This design was run with modified .lib files in place of the original ASAP7 PDK's. Gate delays, capacitances and power were changed (see the excerpt below), so these are not the results of the original ASAP7. The PDK's .lef, .gds and wire RC files are unchanged.

[config.mk]
export PLATFORM = asap7
export DESIGN_NAME = note_player_param
export DESIGN_NICKNAME = d
export VERILOG_FILES = /design/src/rtl/note_player_pkg.sv /design/src/rtl/half_period_timer.sv /design/src/rtl/note_player_param.sv
export SDC_FILE = /design/constraint.sdc
export NUM_CORES = 1
export LEC_CHECK = 0
export BC_NLDM_LIB_FILES = /design/modified/asap7sc7p5t_AO_RVT_FF_nldm_211120.lib /design/modified/asap7sc7p5t_INVBUF_RVT_FF_nldm_220122.lib /design/modified/asap7sc7p5t_OA_RVT_FF_nldm_211120.lib /design/modified/asap7sc7p5t_SIMPLE_RVT_FF_nldm_211120.lib /design/modified/asap7sc7p5t_SEQ_RVT_FF_nldm_220123.lib
export BUFFER_PORTS_ARGS = -buffer_cell BUFx2_ASAP7_75t_R
export CAP_MARGIN = 20
export CORE_ASPECT_RATIO = 1.75
export CORE_MARGIN = 2
export CORE_UTILIZATION = 60
export CORNER = BC
export DETAILED_ROUTE_END_ITERATION = 8
export GPL_ROUTABILITY_DRIVEN = 0
export MAX_ROUTING_LAYER = M5
export PLACE_DENSITY_LB_ADDON = 0.2
export REMOVE_ABC_BUFFERS = 1
export SYNTH_ARGS = -nofsm -noshare
export SYNTH_HDL_FRONTEND = slang
export SYNTH_SLANG_ARGS = --single-unit
[constraint.sdc]
# times in ps, capacitances in fF
create_clock -name clk -period 390 [get_ports clk]
set_input_delay 19.5 -clock clk [delete_from_list [all_inputs] [get_ports clk]]
set_output_delay 19.5 -clock clk [all_outputs]
set_load 10 [all_outputs]
[src/rtl/note_player_pkg.sv]
// Shared state encodings and widths for the parametrised note player.
package note_player_pkg;

  localparam int STATE_W = 2;

  typedef enum logic [STATE_W-1:0] {
    ST_IDLE = 2'd0,
    ST_HIGH = 2'd1,
    ST_LOW  = 2'd2,
    ST_DONE = 2'd3
  } state_e;

endpackage

[src/rtl/half_period_timer.sv]
// Loadable down-counter for one half-period; parks at zero until reloaded.
module half_period_timer #(
  parameter int PERIOD_W = 8
) (
  input  logic                clk,
  input  logic                rst,
  input  logic                load,
  input  logic [PERIOD_W-1:0] in,
  output logic                zero
);

  logic [PERIOD_W-1:0] count_q, count_d;

  always_comb begin
    count_d = count_q;
    if (load) begin
      count_d = in;
    end else if (count_q != '0) begin
      count_d = count_q - PERIOD_W'(1);
    end
  end

  always_ff @(posedge clk) begin
    if (rst) begin
      count_q <= '0;
    end else begin
      count_q <= count_d;
    end
  end

  assign zero = (count_q == '0);

endmodule

[src/rtl/note_player_param.sv]
// Square-wave note player: N full periods of 2*(P+1) cycles, then a done pulse.
// state | meaning
// IDLE  | waiting for start, note low
// HIGH  | first half of a period, note = ~rest
// LOW   | second half of a period, repeat count decremented at its end
// DONE  | one-cycle completion pulse
module note_player_param
  import note_player_pkg::*;
#(
  parameter int PERIOD_W = 8,
  parameter int CYCLES_W = 8
) (
  input  logic                clk,
  input  logic                rst,
  input  logic                start,
  input  logic                stop,
  input  logic [PERIOD_W-1:0] period,
  input  logic [CYCLES_W-1:0] cycles,
  input  logic                rest,
  output logic                busy,
  output logic                done,
  output logic [STATE_W-1:0]  state,
  output logic                note
);

  state_e              state_q, state_d;
  logic [PERIOD_W-1:0] period_q, period_d;
  logic [CYCLES_W-1:0] rem_q, rem_d;
  logic                rest_q, rest_d;

  logic                timer_load;
  logic [PERIOD_W-1:0] timer_in;
  logic                timer_zero;

  half_period_timer #(.PERIOD_W(PERIOD_W)) u_timer (
    .clk  (clk),
    .rst  (rst),
    .load (timer_load),
    .in   (timer_in),
    .zero (timer_zero)
  );

  always_comb begin
    state_d    = state_q;
    period_d   = period_q;
    rem_d      = rem_q;
    rest_d     = rest_q;
    timer_load = 1'b0;
    timer_in   = period_q;

    case (state_q)
      ST_IDLE: begin
        if (start && !stop) begin
          period_d = period;
          rest_d   = rest;
          rem_d    = cycles;
          if (cycles == '0) begin
            state_d = ST_DONE;
          end else begin
            state_d    = ST_HIGH;
            timer_load = 1'b1;
            timer_in   = period;
          end
        end
      end
      ST_HIGH: begin
        if (timer_zero) begin
          state_d    = ST_LOW;
          timer_load = 1'b1;
        end
      end
      ST_LOW: begin
        if (timer_zero) begin
          // rem only moves down from a non-zero value, so it can never wrap
          if (rem_q != '0) begin
            rem_d = rem_q - CYCLES_W'(1);
          end
          if (rem_q <= CYCLES_W'(1)) begin
            state_d = ST_DONE;
          end else begin
            state_d    = ST_HIGH;
            timer_load = 1'b1;
          end
        end
      end
      ST_DONE: begin
        state_d = ST_IDLE;
      end
      default: begin
        state_d = ST_IDLE;
      end
    endcase

    if (stop && (state_q != ST_IDLE)) begin
      state_d    = ST_IDLE;
      timer_load = 1'b0;
    end
  end

  always_ff @(posedge clk) begin
    if (rst) begin
      state_q  <= ST_IDLE;
      period_q <= '0;
      rem_q    <= '0;
      rest_q   <= 1'b0;
    end else begin
      state_q  <= state_d;
      period_q <= period_d;
      rem_q    <= rem_d;
      rest_q   <= rest_d;
    end
  end

  assign state = state_q;
  assign busy  = (state_q != ST_IDLE);
  assign done  = (state_q == ST_DONE);
  assign note  = (state_q == ST_HIGH) && !rest_q;

endmodule

[asap7_excerpts/config.mk]
# From asap7/config.mk (excerpt)
# A value set with ?= is a default, which the design's own settings replace.
export DONT_USE_CELLS          = *x1p*_ASAP7* *xp*_ASAP7*
export DONT_USE_CELLS          += SDF* ICG*
export IO_PLACER_H             ?= M4
export IO_PLACER_V             ?= M5
export MIN_ROUTING_LAYER       ?= M2
export MIN_CLK_ROUTING_LAYER   ?= M4
export MAX_ROUTING_LAYER       ?= M7
[asap7_excerpts/tech.lef]
# From asap7/lef/asap7_tech_1x_201209.lef (excerpt)
LAYER M1
  TYPE ROUTING ;
  DIRECTION VERTICAL ;
  PITCH 0.036 ;
  WIDTH 0.018 ;
END M1
LAYER M2
  TYPE ROUTING ;
  DIRECTION HORIZONTAL ;
  WIDTH 0.018 ;
  PITCH 0.045 0.036 ;
END M2
LAYER M3
  TYPE ROUTING ;
  DIRECTION VERTICAL ;
  PITCH 0.036 ;
  WIDTH 0.018 ;
END M3
LAYER M4
  TYPE ROUTING ;
  DIRECTION HORIZONTAL ;
  PITCH 0.048 ;
  WIDTH 0.024 ;
END M4
LAYER M5
  TYPE ROUTING ;
  DIRECTION VERTICAL ;
  PITCH 0.048 ;
  WIDTH 0.024 ;
END M5
LAYER M6
  TYPE ROUTING ;
  DIRECTION HORIZONTAL ;
  PITCH 0.064 ;
  WIDTH 0.032 ;
END M6
LAYER M7
  TYPE ROUTING ;
  DIRECTION VERTICAL ;
  PITCH 0.064 ;
  WIDTH 0.032 ;
  TYPE ROUTING ;
  DIRECTION VERTICAL ;
END M7
# From asap7/lef/asap7sc7p5t_28_R_1x_220121a.lef (excerpt)
SITE asap7sc7p5t
  CLASS CORE ;
  SIZE 0.054 BY 0.270 ;
END asap7sc7p5t
[asap7_excerpts/setRC.tcl]
# From asap7/setRC.tcl (excerpt)
# kohm/um and fF/um, for estimates until the routed wires are extracted.
set_layer_rc -layer M2 -resistance 4.62311E-02 -capacitance 1.84542E-01
set_layer_rc -layer M3 -resistance 3.63251E-02 -capacitance 1.53955E-01
set_layer_rc -layer M4 -resistance 2.03083E-02 -capacitance 1.89434E-01
set_layer_rc -layer M5 -resistance 1.93005E-02 -capacitance 1.71593E-01
set_layer_rc -layer M6 -resistance 1.18619E-02 -capacitance 1.76146E-01
set_layer_rc -layer M7 -resistance 1.25311E-02 -capacitance 1.47030E-01
set_wire_rc -signal -resistance 3.23151E-02 -capacitance 1.73323E-01
set_wire_rc -clock -resistance 5.13971E-02 -capacitance 1.44549E-01
[asap7_excerpts/modified/cells.lib]
/* modified .lib (not the original values) */
/* Excerpt of the modified library that the flow read. Cells: for some kinds of gate, the type with
   the most instances after synthesis. It also covers part of the worst setup path after layout.
   Some of that path's arcs have their delay table, with only the index points near the path's slews
   and loads. Where several tables fit an arc's edges, the slowest sets its delay; tables that set
   no delay on this path are left out. The other tables are samples, cut to their first index
   points. Units and nominal conditions, the same in each file, are given once. Everything else is
   left out. */
/* /design/modified/asap7sc7p5t_AO_RVT_FF_nldm_211120.lib (modified) */
library (asap7sc7p5t_AO_RVT_FF_nldm_211120) {
  delay_model : table_lookup;
  capacitive_load_unit (1,ff);
  leakage_power_unit : "1pW";
  time_unit : "1ps";
  voltage_unit : "1V";
  nom_voltage : 0.77;
  lu_table_template (delay_template_7x7_x1) {
    variable_1 : input_net_transition;
    variable_2 : total_output_net_capacitance;
  }
  power_lut_template (power_template_7x7_x1) {
    variable_1 : input_transition_time;
    variable_2 : total_output_net_capacitance;
  }
  cell (AO221x1_ASAP7_75t_R) {
    area : 0.1458;
    pin (Y) {
      direction : output;
      function : "(A1 * A2) + (B1 * B2) + (C)";
      max_capacitance : 46.08;
      timing () {
        related_pin : "B1";
        timing_sense : positive_unate;
        timing_type : combinational;
        when : "(A1 * !A2 * B2 * !C)";
        cell_fall (delay_template_7x7_x1) {
          index_1 ("10, 20, 40");
          index_2 ("1.44, 2.88");
          values ( \
            "24.319, 28.8598", \
            "27.3021, 31.8434", \
            "32.1629, 36.8583" \
          );
        }
      }
    }
    pin (A1) {
      direction : input;
      capacitance : 0.692205;
    }
    pin (A2) {
      direction : input;
      capacitance : 0.64708;
    }
    pin (B1) {
      direction : input;
      capacitance : 0.752974;
    }
    pin (B2) {
      direction : input;
      capacitance : 0.709614;
    }
    pin (C) {
      direction : input;
      capacitance : 0.705424;
    }
  }
  cell (AOI211x1_ASAP7_75t_R) {
    area : 0.17496;
    leakage_power () {
      value : 46.443;
    }
    pin (Y) {
      direction : output;
      function : "(!A1 * !B * !C) + (!A2 * !B * !C)";
      max_capacitance : 46.08;
      internal_power () {
        related_pin : "C";
        when : "(!A1 * !A2 * !B)";
        rise_power (power_template_7x7_x1) {
          index_1 ("5, 10, 20");
          index_2 ("0.72, 1.44");
          values ( \
            "0.198118, 0.201572", \
            "0.193699, 0.196045", \
            "0.192812, 0.19385" \
          );
        }
      }
    }
    pin (A1) {
      direction : input;
      capacitance : 1.20882;
    }
    pin (A2) {
      direction : input;
      capacitance : 1.31604;
    }
    pin (B) {
      direction : input;
      capacitance : 1.2871;
    }
    pin (C) {
      direction : input;
      capacitance : 1.39878;
    }
  }
}
/* /design/modified/asap7sc7p5t_INVBUF_RVT_FF_nldm_220122.lib (modified) */
library (asap7sc7p5t_INVBUF_RVT_FF_nldm_211120) {
  lu_table_template (delay_template_7x7_x1) {
    variable_1 : input_net_transition;
    variable_2 : total_output_net_capacitance;
  }
  cell (BUFx2_ASAP7_75t_R) {
    area : 0.0729;
    leakage_power () {
      value : 92.1973;
    }
    pin (Y) {
      direction : output;
      function : "A";
      max_capacitance : 92.16;
      timing () {
        related_pin : "A";
        timing_sense : positive_unate;
        timing_type : combinational;
        cell_rise (delay_template_7x7_x1) {
          index_1 ("5, 10");
          index_2 ("1.44, 2.88");
          values ( \
            "13.988, 16.5089", \
            "15.6688, 18.1833" \
          );
        }
      }
    }
    pin (A) {
      direction : input;
      capacitance : 0.790548;
    }
  }
  cell (INVx1_ASAP7_75t_R) {
    area : 0.04374;
    leakage_power () {
      value : 38.4871;
    }
    pin (Y) {
      direction : output;
      function : "!A";
      max_capacitance : 46.08;
    }
    pin (A) {
      direction : input;
      capacitance : 0.984551;
    }
  }
  cell (INVx3_ASAP7_75t_R) {
    area : 0.0729;
    pin (Y) {
      direction : output;
      function : "!A";
      max_capacitance : 92.16;
      timing () {
        related_pin : "A";
        timing_sense : negative_unate;
        timing_type : combinational;
        cell_rise (delay_template_7x7_x1) {
          index_1 ("5, 10, 20");
          index_2 ("2.88, 5.76");
          values ( \
            "6.83779, 9.96909", \
            "8.76513, 12.0436", \
            "11.4596, 15.7601" \
          );
        }
      }
    }
    pin (A) {
      direction : input;
      capacitance : 2.82161;
    }
  }
}
/* /design/modified/asap7sc7p5t_OA_RVT_FF_nldm_211120.lib (modified) */
library (asap7sc7p5t_OA_RVT_FF_nldm_211120) {
  lu_table_template (delay_template_7x7_x1) {
    variable_1 : input_net_transition;
    variable_2 : total_output_net_capacitance;
  }
  cell (OAI21x1_ASAP7_75t_R) {
    area : 0.11664;
    leakage_power () {
      value : 99.8163;
    }
    pin (Y) {
      direction : output;
      function : "(!A1 * !A2) + (!B)";
      max_capacitance : 46.08;
      timing () {
        related_pin : "A2";
        timing_sense : negative_unate;
        timing_type : combinational;
        cell_rise (delay_template_7x7_x1) {
          index_1 ("10, 20");
          index_2 ("0.72, 1.44, 2.88");
          values ( \
            "6.77364, 8.24015, 11.0969", \
            "8.17917, 9.85431, 12.9428" \
          );
        }
      }
    }
    pin (A1) {
      direction : input;
      capacitance : 1.43748;
    }
    pin (A2) {
      direction : input;
      capacitance : 1.25155;
    }
    pin (B) {
      direction : input;
      capacitance : 1.59951;
    }
  }
}
/* /design/modified/asap7sc7p5t_SIMPLE_RVT_FF_nldm_211120.lib (modified) */
library (asap7sc7p5t_SIMPLE_RVT_FF_nldm_250407) {
  lu_table_template (delay_template_7x7) {
    variable_1 : input_net_transition;
    variable_2 : total_output_net_capacitance;
  }
  power_lut_template (power_template_7x7) {
    variable_1 : input_transition_time;
    variable_2 : total_output_net_capacitance;
  }
  cell (AND2x4_ASAP7_75t_R) {
    area : 0.1458;
    pin (Y) {
      direction : output;
      function : "(A * B)";
      max_capacitance : 184.32;
      timing () {
        related_pin : "A";
        timing_sense : positive_unate;
        timing_type : combinational;
        cell_fall (delay_template_7x7) {
          index_1 ("40, 80, 160");
          index_2 ("5.76, 11.52");
          values ( \
            "31.5261, 36.1309", \
            "40.3082, 45.0864", \
            "52.9894, 58.1339" \
          );
        }
      }
    }
    pin (A) {
      direction : input;
      capacitance : 1.62474;
    }
    pin (B) {
      direction : input;
      capacitance : 1.56571;
    }
  }
  cell (AND3x1_ASAP7_75t_R) {
    area : 0.08748;
    cell_leakage_power : 63.1927;
    leakage_power () {
      value : 63.1927;
    }
    pin (Y) {
      direction : output;
      function : "(A * B * C)";
      max_capacitance : 46.08;
      internal_power () {
        related_pin : "C";
        rise_power (power_template_7x7) {
          index_1 ("5, 10");
          index_2 ("0.72, 1.44");
          values ( \
            "0.257109, 0.264091", \
            "0.249527, 0.256434" \
          );
        }
      }
    }
    pin (A) {
      direction : input;
      capacitance : 0.940784;
    }
    pin (B) {
      direction : input;
      capacitance : 0.881924;
    }
    pin (C) {
      direction : input;
      capacitance : 0.9294;
    }
  }
  cell (NAND2x1_ASAP7_75t_R) {
    area : 0.08748;
    cell_leakage_power : 46.0044;
    leakage_power () {
      value : 46.0044;
    }
    pin (Y) {
      direction : output;
      function : "(!A) + (!B)";
      max_capacitance : 46.08;
      timing () {
        related_pin : "A";
        timing_sense : negative_unate;
        timing_type : combinational;
        cell_rise (delay_template_7x7) {
          index_1 ("5, 10");
          index_2 ("0.72, 1.44");
          values ( \
            "10.4692, 13.1722", \
            "12.6819, 15.4011" \
          );
        }
      }
    }
    pin (A) {
      direction : input;
      capacitance : 1.42425;
    }
    pin (B) {
      direction : input;
      capacitance : 1.42633;
    }
  }
  cell (NOR2x1_ASAP7_75t_R) {
    area : 0.08748;
    cell_leakage_power : 33.9459;
    leakage_power () {
      value : 33.9459;
    }
    pin (Y) {
      direction : output;
      function : "(!A * !B)";
      max_capacitance : 46.08;
      timing () {
        related_pin : "B";
        timing_sense : negative_unate;
        timing_type : combinational;
        cell_fall (delay_template_7x7) {
          index_1 ("40, 80, 160, 320");
          index_2 ("1.44, 2.88");
          values ( \
            "13.0652, 18.0067", \
            "16.7768, 23.2727", \
            "21.7341, 30.2212", \
            "28.27, 39.4573" \
          );
        }
      }
    }
    pin (A) {
      direction : input;
      capacitance : 1.13302;
    }
    pin (B) {
      direction : input;
      capacitance : 1.14836;
    }
  }
  cell (OR3x1_ASAP7_75t_R) {
    area : 0.08748;
    pin (Y) {
      direction : output;
      function : "(A) + (B) + (C)";
      max_capacitance : 46.08;
      timing () {
        related_pin : "C";
        timing_sense : positive_unate;
        timing_type : combinational;
        cell_rise (delay_template_7x7) {
          index_1 ("10, 20, 40");
          index_2 ("23.04, 46.08");
          values ( \
            "63.5675, 117.22", \
            "65.7076, 119.364", \
            "68.5006, 122.155" \
          );
        }
      }
    }
    pin (A) {
      direction : input;
      capacitance : 0.738675;
    }
    pin (B) {
      direction : input;
      capacitance : 0.692901;
    }
    pin (C) {
      direction : input;
      capacitance : 0.730283;
    }
  }
  cell (OR4x1_ASAP7_75t_R) {
    area : 0.10206;
    cell_leakage_power : 55.9979;
    leakage_power () {
      value : 55.9979;
    }
    pin (Y) {
      direction : output;
      function : "(A) + (B) + (C) + (D)";
      max_capacitance : 46.08;
    }
    pin (A) {
      direction : input;
      capacitance : 0.742331;
    }
    pin (B) {
      direction : input;
      capacitance : 0.693419;
    }
    pin (C) {
      direction : input;
      capacitance : 0.691937;
    }
    pin (D) {
      direction : input;
      capacitance : 0.712401;
    }
  }
  cell (XNOR2x2_ASAP7_75t_R) {
    area : 0.16038;
    cell_leakage_power : 158.996;
    leakage_power () {
      value : 158.996;
    }
    pin (Y) {
      direction : output;
      function : "(A * B) + (!A * !B)";
      max_capacitance : 92.16;
      timing () {
        related_pin : "A";
        timing_sense : non_unate;
        timing_type : combinational;
        cell_rise (delay_template_7x7) {
          index_1 ("5, 10, 20");
          index_2 ("1.44, 2.88");
          values ( \
            "16.1735, 17.9421", \
            "17.0747, 18.8475", \
            "18.6521, 20.4226" \
          );
        }
      }
    }
    pin (A) {
      direction : input;
      capacitance : 1.24458;
    }
    pin (B) {
      direction : input;
      capacitance : 1.16649;
    }
  }
}
/* /design/modified/asap7sc7p5t_SEQ_RVT_FF_nldm_220123.lib (modified) */
library (asap7sc7p5t_SEQ_RVT_FF_nldm_220123) {
  lu_table_template (delay_template_7x7) {
    variable_1 : input_net_transition;
    variable_2 : total_output_net_capacitance;
  }
  power_lut_template (passive_power_template_7x1) {
    variable_1 : input_transition_time;
  }
  cell (DFFHQNx1_ASAP7_75t_R) {
    area : 0.2916;
    leakage_power () {
      value : 195.907;
    }
    pin (QN) {
      direction : output;
      function : "IQN";
      max_capacitance : 46.08;
      timing () {
        related_pin : "CLK";
        timing_sense : non_unate;
        timing_type : rising_edge;
        cell_fall (delay_template_7x7) {
          index_1 ("20, 40");
          index_2 ("5.76, 11.52, 23.04");
          values ( \
            "50.2935, 63.9032, 88.9682", \
            "53.8996, 67.4998, 92.5768" \
          );
        }
      }
    }
    pin (CLK) {
      direction : input;
      capacitance : 0.558551;
      internal_power () {
        when : "(!D * !QN)";
        fall_power (passive_power_template_7x1) {
          index_1 ("5, 10, 20");
          values ( \
            "0.576651, 0.571996, 0.567854" \
          );
        }
      }
    }
    pin (D) {
      direction : input;
      capacitance : 0.664844;
    }
    ff (IQN,IQNN) {
      clocked_on : "CLK";
      next_state : "!D";
    }
  }
}
(results with the modified .lib)
; ---- After elaboration in Yosys (flattened, before gate mapping)
; Cells that the tools add are included.
; W data, S select, Z words.
[totals]
regBits = 27
in_bits = 21
output_inout_bits = 5
wordCells = 54
[op_classes]
n_addsub = 2
order_cmp = 1
eq_ne = 7
mux = 22
reduce_logical = 17
[op_table]
columns = op, n
row1 = $mux W8, 8
row2 = $logic_not A8 Y1, 2
row3 = $pmux W8 S2, 1
row4 = $reduce_bool A8 Y1, 2
row5 = $sub A8 B1 Y8 const B, 2
row6 = $mux W2, 5
row7 = $le A8 B1 Y1 const B, 1
row8 = $ne A2 B2 Y1 const B, 4
row9 = $pmux W2 S4, 1
row10 = $mux W1, 6
row11 = $reduce_bool A2 Y1, 3
row12 = $eq A2 B2 Y1 const B, 2
row13 = $reduce_and A4 Y1, 1
row14 = $logic_and A1 B1 Y1, 3
row15 = $pmux W1 S3, 1
row16 = $reduce_and A3 Y1, 1
row17 = $eq A2 B1 Y1 const B, 1
row18 = $logic_not A1 Y1, 2
row19 = $logic_not A2 Y1, 1
row20 = $reduce_and A2 Y1, 1
row21 = $reduce_or A2 Y1, 1

; ---- Depth between registers and ports, before layout
[depth]
ltp_word = 6
mapped_depth = 8
mapped_depth_nobuf = 6

; ---- Modules after synthesis
; Synthesis repeated with hierarchy kept, for this count alone.
[unflattened]
hier_cells = 197
hier_area_um2 = 25.165
[by_module_without_submodules]
columns = module, instances, cells_per_inst, area_per_inst_um2, seq_area_each_um2
row1 = note_player_param, 1, 146, 18.138, 5.540
row2 = half_period_timer, 1, 51, 7.028, 2.333

; ---- Worst setup path after synthesis
; OpenSTA, ideal clock, no wires.
[synth_timing]
path_kind = register -> register
from = reg u_timer.count_q[0]
to = reg rem_q[3]
setup_ps = 13.9
t_arrival_ps = 210.6
required_time_ps = 376.1
slack_ps = 165.5
path_stages_with_launch = 7
path_buffers = 1
synth_period_minus_slack_ps = 224.5
path_cell_list = DFFHQNx1 AND5x2 AO21x2 AND3x2 BUFx6f AND3x1 AO21x2
[synth_between]
elab_chain_len = 3
[synth_lines]
columns = item, line_no
row1 = start: declaration, half_period_timer.sv:12  ; logic [PERIOD_W-1:0] count_q, count_d;
row2 = start signal: assignment, half_period_timer.sv:27  ; count_q <= count_d;
row3 = $logic_not A8 Y1, half_period_timer.sv:31  ; assign zero = (count_q == '0);
row4 = $ne A2 B2 Y1 (no line), -
row5 = $reduce_and A4 Y1 (no line), -
row6 = end signal: assignment, note_player_param.sv:109  ; rem_q <= rem_d;
row7 = end: declaration, note_player_param.sv:28  ; logic [CYCLES_W-1:0] rem_q, rem_d;
; Every way passes these cells.
; A chain may end at the register's enable or synchronous reset.

; ---- Worst setup path after layout
[layout_timing]
from = reg state_q[0], in the netlist state[0]
to = reg u_timer.count_q[7]
[layout_between]
elab_chain_len = 4
word_cells_on_any_way = 10
classes_between = eq/ne: 2 / mux: 4 / reduce/logical: 4
[layout_lines]
columns = item, line_no
row1 = start: declaration, note_player_param.sv:26  ; state_e state_q, state_d;
row2 = start signal: assignment, note_player_param.sv:107  ; state_q <= state_d;
row3 = "$eq A2 B2 Y1, or another cell as far along", note_player_param.sv:51  ; case (state_q)
row4 = $pmux W1 S3 or $logic_and A1 B1 Y1 (tied branches), "note_player_param.sv:51, note_player_param.sv:94"
row5 = $mux W1, note_player_param.sv:94  ; if (stop && (state_q != ST_IDLE)) begin
row6 = $mux W8 or $reduce_bool A2 Y1 (tied branches), -
; Several ways; a longest one is shown, not always the timed one.

; ---- Use of the excerpt's cells after synthesis
[synth_cells_by_type]
columns = cell, n, total_area_um2
row1 = DFFHQNx1, 27, 7.873
row2 = AND3x1, 13, 1.137
row3 = NOR2x1, 13, 1.137
row4 = AOI211x1, 10, 1.750
row5 = NAND2x1, 10, 0.875
row6 = OAI21x1, 8, 0.933
row7 = INVx1, 7, 0.306
row8 = AO221x1, 6, 0.875
row9 = OR4x1, 6, 0.612
row10 = BUFx2, 6, 0.437
row11 = OR3x1, 5, 0.437
row12 = XNOR2x2, 2, 0.321
row13 = AND2x4, 1, 0.146
row14 = INVx3, 1, 0.073
row15 = other types (28), 71, 8.194
row16 = all cells, 186, 25.107

; ---- Cell delays on the worst setup path of the routed design
; Loads are pin plus wire capacitance. Wire resistance can move a delay away from a plain table lookup.
[layout_path_start]
path_kind = register -> register
launch_clock_arrival_ps = 43.5
[layout_path_arcs]
columns = cell, arc, edge_in_out, wire_delay_in_ps, input_slew_ps, fanout, output_load_fF, cell_delay_ps
row1 = DFFHQNx1, CLK->QN, rise->fall, 0.0, 39.1, 9, 11.20, 66.3
row2 = AND2x4, A->Y, fall->fall, 0.6, 61.2, 4, 7.21, 37.2
row3 = INVx3, A->Y, fall->rise, 0.5, 16.8, 4, 4.23, 12.3
row4 = OR3x1, C->Y, rise->rise, 0.2, 15.9, 18, 23.34, 59.7
row5 = NOR2x1, B->Y, rise->fall, 12.8, 140.5, 2, 2.24, 24.9
row6 = AO221x1, B1->Y, fall->fall, 0.1, 32.4, 1, 1.53, 30.5
row7 = OAI21x1, A2->Y, fall->rise, 0.2, 15.9, 1, 0.74, 7.6
[layout_capture]
t_arrival_ps = 296.4
required_time_ps = 425.2
slack_ps = 128.8

(results with the modified .lib)
==> parameters.txt <==
Parameter                              Value

Run status
  Run status    finished clean

Cells and area
  Area occupied by registers    7.87 um2
  Fill cell total of the finished layout    204
  Share of layout cells above drive strength 1    0.358
  # nets final    237
  Top library cells by usage in the layout, fill and taps aside    BUFx2 (39), DFFHQNx1 (27), NOR2x1 (13), AND3x1 (13)
  Most frequent standard cell in the layout excluding fill and tap cells    BUFx2
  Signed area change from the synthesized netlist to the final layout    14.9%
  Antenna diode count    0
  Area used by multi-input combinational logic    15.7 um2

Clock tree
  Longest Clk Path Bufs    2
  Clock Latency Late Sink    45 ps
  Clock-pin slew of the registers on the worst-case setup and hold paths    39 ps
  Number of clock buffers inserted by TritonCTS    3
  CTS tree    built
  Clock tree root driver cell    BUFx2
  Hold bufs inserted after CTS    10
  Number of post-CTS setup repair buffers    0
  Number of H-tree branching levels    1
  Quantity of gates resized following cts    0
  Clock sink count    27

Synthesis
  Post-synthesis cell type count    42
  Largest cells by area after synthesis    DFFHQNx1 (31%), AOI211x1 (7.0%), AND3x1 (4.5%)
  Post-synthesis sequential area ratio    0.314
  Proportion of synthesized flip-flops having asynchronous set or reset    0
  Most common flop cell mapped by yosys    DFFHQNx1
  Yosys warning total    1
  Top-area cell type share of the netlist area    0.314
  Syn Area/Cell    0.135 um2
  Count of state elements after synthesis    27
  Biggest area consumer among synthesized cells    DFFHQNx1
  Area of the mapped netlist    25.1 um2
  Gate count after technology mapping    186

Die
  Placeable Area    40.2 um2
  Row count    31
  Initial core utilization    0.624
  Die Y-Extent    12.6 um
  Ports placed on the boundary    26
  Die footprint    112 um2
  Die width    8.89 um

Timing
  Final period utilization    0.670
  Fin crit period    261 ps
  Number of hold violations in the final report    0
  Number of failing setup endpoints in the final timing report    0
  Post-Route Setup TNS    0 ps
  Transition time of the tightest slew-check pin    141 ps
  Final setup skew    4.89 ps
  Unrepaired setup endpoints after global routing    false
  Max_slew headroom    0.561
  Fmax    3830 MHz
  Slew Viols, Final    0

Detailed routing
  Detailed-route wire length    532 um
  Via Count    1934
  First DRT Iteration DRCs    31
  DRC violation count after routing    0
  Mean number of vias per cell    6.98
  Drt wl/cell    1.92 um
  ANT nets after route    0
  First-pass DRT Iterations    3

Setup path
  Cell type group with the largest total delay on the critical path    simple AND/OR/NAND/NOR gates
  Crit-path max FO    18
  Cells along the critical path    AND2x4 > INVx3 > OR3x1 > NOR2x1 > AO221x1 > OAI21x1
  Critical Path AT    296 ps
  Critical path's slowest cell    DFFHQNx1
  Slowest stage delay, CP    66 ps
  Bufs and invs on worst path    1
  Startpoint type of the worst setup path    register
  Kind of end point of the critical path    register
  Crit Path Category    reg -> reg
  Worst setup slack for register-to-register paths    129 ps
  Required time at the worst-slack endpoint    425 ps

Placement
  Buffers added on ports    25
  Detailed placement HPWL    418 um

Pwr
  Total power consumption of the routed design    0.000420 W
  Static leakage    17.0 nW
  Power density over the cells    14500 nW/um2
  Largest voltage drop on the vdd net    4780 uV

Global route
  Total congestion overflow after global routing    0
  Largest net degree at the start of global routing    30
  GRT Total Usage    0.0745
  Via count of the first global-routing pass    1944
  First-pass GRT wire length    860 um

Job
  Max-cap violation count    0

Hold path
  Hold Crit Class    in -> reg
==> Yosys cell counts (3+ instances only) <==
library cell,count
AO32x1,5
BUFx2,6
NAND2x1,10
AO221x1,6
NOR2x1,13
OR2x2,3
AND3x1,13
AO21x1,7
OAI21x1,8
AOI211x1,10
OR4x1,6
AND4x1,6
AOI21x1,5
OR3x1,5
OA211x2,4
AO21x2,3
AND2x2,7
DFFHQNx1,27
OA21x2,3
OA22x2,3
BUFx6f,3
INVx1,7
==> stage by stage <==
| step | cells | util | setup slack (ps) | cell area [um2] | hold slack (ps) |
|---|---|---|---|---|---|
| after floorplan | 175 | - | 142 | 24.1 | 15.9 |
| after global placement | 262 | 0.688 | 144 | 27.7 | 36.5 |
| after detailed placement | 262 | 0.688 | 140 | 27.7 | 37.1 |
| after CTS | 276 | 0.715 | 134 | 28.8 | 0.419 |
| after global routing | 277 | 0.717 | 127 | 28.9 | 1.40 |
| final | 277 | 0.717 | 129 | 28.9 | 3.56 |
==> worst min-delay path, stage by stage <==
cell,delay (ps)
BUFx2,12
BUFx2,14
OA211x2,16
==> power breakdown <==
part	switching [W]	internal, W
Clock	0.0000359	0.0000114
Sequential	0.0000374	0.000112
Combinational	0.000143	0.0000804
==> routing by layer <==
metal	global-route usage	wire length, um
M2	0.0948	154
M3	0.141	314
M4	0.0147	39
M5	0.0212	24
M6	-	0
M7	-	0
==> registers in the layout, summed over array words and instances, names as in the netlist <==
| register | flops |
|---|---|
| period_q | 8 |
| rem_q | 8 |
| u_timer.count_q | 8 |
| state | 2 |
| rest_q | 1 |
==> kinds of logic (layout without fill, tap and decap cells) <==
group                     Yosys count  in the layout  share of synthesized area
and+or+nand+nor                    74             74                      0.289
AOI/OAI and AO/OA                  60             60                      0.310
DFF                                27             27                      0.314
buffers and inverters              21             50                     0.0616
xor gates and xnor gates            4              4                     0.0256
==> worst paths after layout <==
check,start,to,cells after the start
hold / removal,rest,rest_q$_SDFFE_PP0P_,3
hold reg to reg,period_q[7]$_SDFFE_PP0P_,period_q[7]$_SDFFE_PP0P_,1
setup reg to reg,state[0]$_SDFFE_PP0P_,u_timer.count_q[7]$_SDFFE_PP0P_,6
setup / recovery,state[0]$_SDFFE_PP0P_,u_timer.count_q[7]$_SDFFE_PP0P_,6
==> cell type report <==
cell class / instances / share of cell area
Clock buffer: 4 / 0.0126
Inverter: 10 / 0.0172
Multi-Input combinational cell: 138 / 0.544
Sequential cell: 27 / 0.273
Tap cell: 62 / 0.0627
Timing Repair Buffer: 36 / 0.0910
(Power assumes the default switching activity.)
